[config.mk]
export PLATFORM = ihp-sg13g2
export DESIGN_NAME = calc2_dispatch_sched
export DESIGN_NICKNAME = d
export VERILOG_FILES = /design/src/rtl/calc2_dispatch_sched.sv
export SDC_FILE = /design/constraint.sdc
export NUM_CORES = 1
export LEC_CHECK = 0
export BUFFER_PORTS_ARGS = -buffer_cell sg13g2_buf_2
export CAP_MARGIN = 15
export CORE_MARGIN = 35
export CORE_UTILIZATION = 30
export DETAILED_ROUTE_END_ITERATION = 12
export GPL_TIMING_DRIVEN = 1
export PLACE_DENSITY = 0.59
export SYNTH_ARGS = -nofsm -noshare
export SYNTH_HDL_FRONTEND = slang
export SYNTH_SLANG_ARGS = --single-unit
[constraint.sdc]
create_clock -name c_clk -period 4.07 [get_ports c_clk]
set_input_delay 0.2035 -clock c_clk [delete_from_list [all_inputs] [get_ports c_clk]]
set_output_delay 0.2035 -clock c_clk [all_outputs]
set_load 0.03 [all_outputs]
[src/rtl/calc2_dispatch_sched.sv]
// calc2 issue scheduler.
// Accepts commands from four request ports and dispatches add/sub to the adder
// and shl/shr to the shifter. Each unit has its own round-robin arbiter. The
// block tracks per-port/per-tag in-flight commands and reports completion
// ({port, tag}) aligned with each unit's fixed latency.
module calc2_dispatch_sched #(
   parameter int unsigned DW        = 32,
   parameter int unsigned ADD_LAT   = 2,
   parameter int unsigned SHIFT_LAT = 3,
   parameter int unsigned MAX_OUT   = 2
) (
   input  logic            c_clk,
   input  logic            reset,
   input  logic [3:0]      req_vld,
   input  logic [15:0]     req_cmd,
   input  logic [7:0]      req_tag,
   input  logic [4*DW-1:0] req_data1,
   input  logic [4*DW-1:0] req_data2,
   output logic [3:0]      req_rdy,
   output logic            prio_adder_issue,
   output logic [3:0]      prio_adder_cmd,
   output logic [DW-1:0]   prio_adder_data1,
   output logic [DW-1:0]   prio_adder_data2,
   output logic            prio_shift_issue,
   output logic [3:0]      prio_shift_cmd,
   output logic [DW-1:0]   prio_shift_data1,
   output logic [DW-1:0]   prio_shift_data2,
   output logic            prio_adder_out_vld,
   output logic [3:0]      prio_adder_tag,
   output logic            prio_shift_out_vld,
   output logic [3:0]      prio_shift_tag,
   output logic [3:0]      port_invalid_op,
   output logic [7:0]      port_invalid_tag
);

   localparam logic [3:0] CmdNop = 4'b0000;
   localparam logic [3:0] CmdAdd = 4'b0001;
   localparam logic [3:0] CmdSub = 4'b0010;
   localparam logic [3:0] CmdShl = 4'b0101;
   localparam logic [3:0] CmdShr = 4'b0110;

   // First requester at or after ptr, wrapping; one-hot (or zero) result.
   function automatic logic [3:0] rr_grant(input logic [3:0] req, input logic [1:0] ptr);
      logic [1:0] idx;
      rr_grant = 4'b0000;
      for (int i = 0; i < 4; i++) begin
         idx = ptr + 2'(i);
         if (req[idx] && (rr_grant == 4'b0000)) rr_grant[idx] = 1'b1;
      end
   endfunction

   function automatic logic [1:0] onehot_enc(input logic [3:0] oh);
      onehot_enc = 2'd0;
      for (int i = 0; i < 4; i++) begin
         if (oh[i]) onehot_enc = 2'(i);
      end
   endfunction

   function automatic logic [2:0] popcnt4(input logic [3:0] v);
      popcnt4 = {2'b00, v[0]} + {2'b00, v[1]} + {2'b00, v[2]} + {2'b00, v[3]};
   endfunction

   // Per-port views of the packed request buses (port1 in the low slice).
   logic [3:0][3:0]    cmd;
   logic [3:0][1:0]    tag;
   logic [3:0][DW-1:0] data1;
   logic [3:0][DW-1:0] data2;

   assign cmd   = req_cmd;
   assign tag   = req_tag;
   assign data1 = req_data1;
   assign data2 = req_data2;

   logic [3:0]      is_add, is_shf, is_nop, is_inv;
   logic [3:0]      elig, add_req, shf_req, add_gnt, shf_gnt, inv_acc;
   logic [1:0]      add_sel, shf_sel;
   logic [1:0]      add_ptr_q, shf_ptr_q;
   logic [3:0][3:0] busy_q, busy_d;

   // Adder issue stage.
   logic          add_issue_q;
   logic [3:0]    add_cmd_q;
   logic [DW-1:0] add_d1_q, add_d2_q;
   logic [3:0]    add_id_q;

   // Shifter issue stage.
   logic          shf_issue_q;
   logic [3:0]    shf_cmd_q;
   logic [DW-1:0] shf_d1_q, shf_d2_q;
   logic [3:0]    shf_id_q;

   // Latency pipelines carrying {port, tag} behind each issue stage.
   logic [ADD_LAT-1:0]        add_pipe_vld_q;
   logic [ADD_LAT-1:0][3:0]   add_pipe_id_q;
   logic [SHIFT_LAT-1:0]      shf_pipe_vld_q;
   logic [SHIFT_LAT-1:0][3:0] shf_pipe_id_q;

   logic       add_done, shf_done;
   logic [3:0] add_done_id, shf_done_id;

   logic [3:0]      inv_q;
   logic [3:0][1:0] inv_tag_q;

   // Classify each port's command and decide whether it may issue now.
   always_comb begin
      is_add = 4'b0000;
      is_shf = 4'b0000;
      is_nop = 4'b0000;
      is_inv = 4'b0000;
      elig   = 4'b0000;
      for (int p = 0; p < 4; p++) begin
         case (cmd[p])
            CmdAdd, CmdSub: is_add[p] = 1'b1;
            CmdShl, CmdShr: is_shf[p] = 1'b1;
            CmdNop:         is_nop[p] = 1'b1;
            default:        is_inv[p] = 1'b1;
         endcase
         elig[p] = req_vld[p] && !busy_q[p][tag[p]] &&
                   ({29'd0, popcnt4(busy_q[p])} < MAX_OUT);
      end
   end

   assign add_req = elig & is_add;
   assign shf_req = elig & is_shf;
   assign add_gnt = rr_grant(add_req, add_ptr_q);
   assign shf_gnt = rr_grant(shf_req, shf_ptr_q);
   assign add_sel = onehot_enc(add_gnt);
   assign shf_sel = onehot_enc(shf_gnt);
   assign inv_acc = req_vld & is_inv;

   // NOP and invalid commands never stall; they are consumed on sight.
   assign req_rdy = add_gnt | shf_gnt | (req_vld & (is_nop | is_inv));

   // Adder issue register and its round-robin pointer.
   always_ff @(posedge c_clk or negedge reset) begin
      if (!reset) begin
         add_issue_q <= 1'b0;
         add_cmd_q   <= '0;
         add_d1_q    <= '0;
         add_d2_q    <= '0;
         add_id_q    <= '0;
         add_ptr_q   <= 2'd0;
      end else begin
         add_issue_q <= |add_gnt;
         if (|add_gnt) begin
            add_cmd_q <= cmd[add_sel];
            add_d1_q  <= data1[add_sel];
            add_d2_q  <= data2[add_sel];
            add_id_q  <= {add_sel, tag[add_sel]};
            add_ptr_q <= add_sel + 2'd1;
         end
      end
   end

   // Shifter issue register and its round-robin pointer.
   always_ff @(posedge c_clk or negedge reset) begin
      if (!reset) begin
         shf_issue_q <= 1'b0;
         shf_cmd_q   <= '0;
         shf_d1_q    <= '0;
         shf_d2_q    <= '0;
         shf_id_q    <= '0;
         shf_ptr_q   <= 2'd0;
      end else begin
         shf_issue_q <= |shf_gnt;
         if (|shf_gnt) begin
            shf_cmd_q <= cmd[shf_sel];
            shf_d1_q  <= data1[shf_sel];
            shf_d2_q  <= data2[shf_sel];
            shf_id_q  <= {shf_sel, tag[shf_sel]};
            shf_ptr_q <= shf_sel + 2'd1;
         end
      end
   end

   // Adder latency pipeline; its tail marks the cycle the adder result is valid.
   always_ff @(posedge c_clk or negedge reset) begin
      if (!reset) begin
         add_pipe_vld_q <= '0;
         add_pipe_id_q  <= '0;
      end else begin
         add_pipe_vld_q[0] <= add_issue_q;
         add_pipe_id_q[0]  <= add_id_q;
         for (int i = 1; i < int'(ADD_LAT); i++) begin
            add_pipe_vld_q[i] <= add_pipe_vld_q[i-1];
            add_pipe_id_q[i]  <= add_pipe_id_q[i-1];
         end
      end
   end

   // Shifter latency pipeline; its tail marks the cycle the shifter result is valid.
   always_ff @(posedge c_clk or negedge reset) begin
      if (!reset) begin
         shf_pipe_vld_q <= '0;
         shf_pipe_id_q  <= '0;
      end else begin
         shf_pipe_vld_q[0] <= shf_issue_q;
         shf_pipe_id_q[0]  <= shf_id_q;
         for (int i = 1; i < int'(SHIFT_LAT); i++) begin
            shf_pipe_vld_q[i] <= shf_pipe_vld_q[i-1];
            shf_pipe_id_q[i]  <= shf_pipe_id_q[i-1];
         end
      end
   end

   assign add_done    = add_pipe_vld_q[ADD_LAT-1];
   assign add_done_id = add_pipe_id_q[ADD_LAT-1];
   assign shf_done    = shf_pipe_vld_q[SHIFT_LAT-1];
   assign shf_done_id = shf_pipe_id_q[SHIFT_LAT-1];

   // In-flight table: completions clear, grants set. A granted bit is never
   // the one completing, since a busy tag cannot be granted again.
   always_comb begin
      busy_d = busy_q;
      if (add_done) busy_d[add_done_id[3:2]][add_done_id[1:0]] = 1'b0;
      if (shf_done) busy_d[shf_done_id[3:2]][shf_done_id[1:0]] = 1'b0;
      for (int p = 0; p < 4; p++) begin
         if (add_gnt[p] || shf_gnt[p]) busy_d[p][tag[p]] = 1'b1;
      end
   end

   // In-flight table and invalid-command pulse registers.
   always_ff @(posedge c_clk or negedge reset) begin
      if (!reset) begin
         busy_q    <= '0;
         inv_q     <= 4'b0000;
         inv_tag_q <= '0;
      end else begin
         busy_q <= busy_d;
         inv_q  <= inv_acc;
         for (int p = 0; p < 4; p++) begin
            if (inv_acc[p]) inv_tag_q[p] <= tag[p];
         end
      end
   end

   assign prio_adder_issue   = add_issue_q;
   assign prio_adder_cmd     = add_cmd_q;
   assign prio_adder_data1   = add_d1_q;
   assign prio_adder_data2   = add_d2_q;
   assign prio_shift_issue   = shf_issue_q;
   assign prio_shift_cmd     = shf_cmd_q;
   assign prio_shift_data1   = shf_d1_q;
   assign prio_shift_data2   = shf_d2_q;
   assign prio_adder_out_vld = add_done;
   assign prio_adder_tag     = add_done_id;
   assign prio_shift_out_vld = shf_done;
   assign prio_shift_tag     = shf_done_id;
   assign port_invalid_op    = inv_q;
   assign port_invalid_tag   = inv_tag_q;

endmodule

==> impl_metrics.ini <==
[grt]
grt_pass1_vias = 13200
grt_pass1_wl_mm = 109
grt_overflow = 0
grt_usage_pct = 7.87
antenna_found_initial = 0
grt_max_degree = 9

[drt]
wirelength_mm = 78.4
avgRoutedWirePerCell_um = 40.1
first_pass_iters = 4
vias = 11800
drt_iter0_drc = 532
drc = 0
metal4_length_mm = 1.00
drt-metal2-wl_mm = 30.7
maxUsedRoutingLayer = Metal5
ant_nets = 0
routed_via_density = 6.06
metal3_length_mm = 46.7

[finish]
diodes = 0
drive_gt1_share_pct = 28.4
fill_cells = 5068
seqCellArea_um2 = 9940
multi_input_area_um2 = 12200
final_area_um2 = 29200
nets = 2238
final_cells = 1953
syn_to_final_growth_pct = 20.3
post-route-util_pct = 36.7

[critical_path]
arrival_ns = 2.79
path_common_cell = buf_1
critPathKind = flip-flop to flip-flop
critPathLaunch = busy_q[7]$_DFF_PN0_
path_delay_family = simple AND/OR/NAND/NOR gates
cp.required_ns = 4.20
cp_cell_sequence = nor4_1 -> nand2b_1 -> a221oi_1 -> and4_1 -> nand2_1 -> buf_1 -> buf_1 -> buf_1 -> mux2_1 -> o21ai_1 -> o21ai_1
endpoint_kind = flip-flop
r2r-start = busy_q[7]$_DFF_PN0_
cp_max_fo = 8
slowest_delay_ns = 0.40
critPathBufInv = 3
crit_path_start_kind = flip-flop
slowest_stage = nand2_1

[floorplan]
dieHeight_um = 354
die-area_um2 = 126000
design.core.area_um2 = 79500
ioPinCount = 450
initial_utilization_pct = 30.5
taps = 0
fp-row-count = 74
die_w_um = 354

[sta]
setup_tns_ns = 0
fin_crit_sh_pct = 65.3
max_slew_margin_pct = 80.3
fin_ws_ns = 1.41
drv_slew = 0
skew_ns = 0.0120
rsz0062_at_grt = false
whs_ns = 0.150
setup_violations = 0
drv_fanout = 0
hold_violations = 0
max_clock_freq_mhz = 376
max_slew.worst_pin.slew_ns = 0.494
finalCriticalPeriod_ns = 2.66

[place]
pre_cts_ws_ns = 1.28
routabilityCongestion = 0.642
placed_cell_area_um2 = 27600
place_inst = 1919
hpwl_mm = 67.0
io_buffers = 449

[worst_hold_path]
hold_path_startpoint = req_tag[5]
hold_path.class = input port to flip-flop

[logic_synthesis]
yosysWarnings = 1
synthesis.nets = 1710
yosysTopAreaCell = dfrbpq_1
synth_area_leaders = dfrbpq_1 (41%), mux2_1 (21%), nor2_1 (6.7%), o21ai_1 (6.5%), nor3_2 (3.4%)
synth_commonest_cells = mux2_1 (277), nor2_1 (224), dfrbpq_1 (203)
ys_seq_area_share_pct = 41.0
synthFlopType = dfrbpq_1
synth.most_common_cell = mux2_1
syn_avg_cell_area_um2 = 17.0
yosys_register_bits = 203
yosys.area.top_type_share_pct = 41.0
synthDistinctLibCells = 37
netlist_area_um2 = 24300
synthCells = 1424

[clock_network]
ctsHoldBuffers = 0
cts_tree = built
clk_pin_slew_ns = 0.03
root_buffer = buf_16
insertion_delay_ns = 0.27
cts_buffers = 31
clock_sinks = 203
cts_setup_buffers = 0
htreeDepth = 2
cts_buffer_depth = 3
cts_resized = 0

[power]
power_leakage_nw = 3320
p_per_area_nw_per_um2 = 166
total_power_mw = 4.84
ir_drop_mv = 2.55

[run]
maxCapViolations = 0

[outcome]
status = finished clean
power by group:
group          internal [mW]  switching [mW]
registers               2.68         0.00478
logic                  0.155           0.150
clock network           1.21           0.630
total                   4.05           0.785
registers in the layout (all words and copies together) (netlist names), 2 cells and up:
name              cells
prio_adder_data1     32
prio_adder_data2     32
prio_shift_data1     32
prio_shift_data2     32
busy_q               16
port_invalid_tag      8
shf_pipe_id_q         8
add_id_q              4
add_pipe_id_q         4
port_invalid_op       4
prio_adder_cmd        4
prio_adder_tag        4
prio_shift_cmd        4
prio_shift_tag        4
shf_id_q              4
shf_pipe_vld_q        3
add_pipe_vld_q        2
add_ptr_q             2
shf_ptr_q             2
final timing paths:
| check | end | slack, ns | cells past startpoint |
|---|---|---|---|
| max in group asynchronous | prio_shift_tag[3]$_DFF_PN0_ | 2.65 | 6 |
| min | port_invalid_tag[5]$_DFFE_PN0P_ | 0.15 | 2 |
| min reg2reg | prio_adder_tag[2]$_DFF_PN0_ | 0.18 | 0 |
| max | prio_adder_data2[30]$_DFFE_PN0P_ | 1.41 | 11 |
| min in group asynchronous | prio_adder_cmd[2]$_DFFE_PN0P_ | 0.22 | 1 |
| max reg2reg | prio_adder_data2[30]$_DFFE_PN0P_ | 1.41 | 11 |
area by class of cell:
cell class,count,area share (%)
timing repair buffer,616,18.2
clock buffer,34,5.29
multi-input combinational,1070,41.9
sequential,203,34.1
inverter,30,0.585
worst reg2reg max path, delay by kind of cell, from the launching register on:
family                 cells  stage delay (ns)
muxes                      1             0.19
AOI/OAI and AO/OA          3             0.51
buffers and inverters      3             0.68
DFF                        1             0.20
and+or+nand+nor            4             0.94
cell families (layout without fill, tap and decap cells):
logic type / count (synthesis) / after routing / share of synthesized area, %
compound gates: 219 / 219 / 8.57
xor+xnor: 4 / 4 / 0.239
buf+inv: 151 / 680 / 8.67
flops: 203 / 203 / 41.0
mux: 277 / 277 / 20.7
simple gates: 570 / 570 / 20.8
placed cells by master, fill, tap and decap left out, types with 2 or more instances in the layout:
cell type and instances:
nor4_1 2, buf_16 34, nor2b_1 79, xnor2_1 2
a22oi_1 17, nor2_1 224, or3_1 2, nor3_2 51
nand2_1 104, and3_1 5, nand2b_1 14, mux2_1 277
buf_2 456, nor3_1 18, buf_1 159, a21o_1 11
nand4_1 9, a221oi_1 4, nand2_2 3, dfrbpq_1 203
nand3_1 28, or2_1 5, and4_1 4, xor2_1 2
and2_1 14, inv_1 28, nor2_2 4, o21ai_1 175
a21oi_1 12
layer usage:
layer   vias to the layer above  GRT usage, %
Metal1                     6083             -
Metal2                     5576          14.1
Metal3                      176          16.9
Metal4                        4        0.0132
Metal5                        -             0
Power figures use the tool's default switching activity.
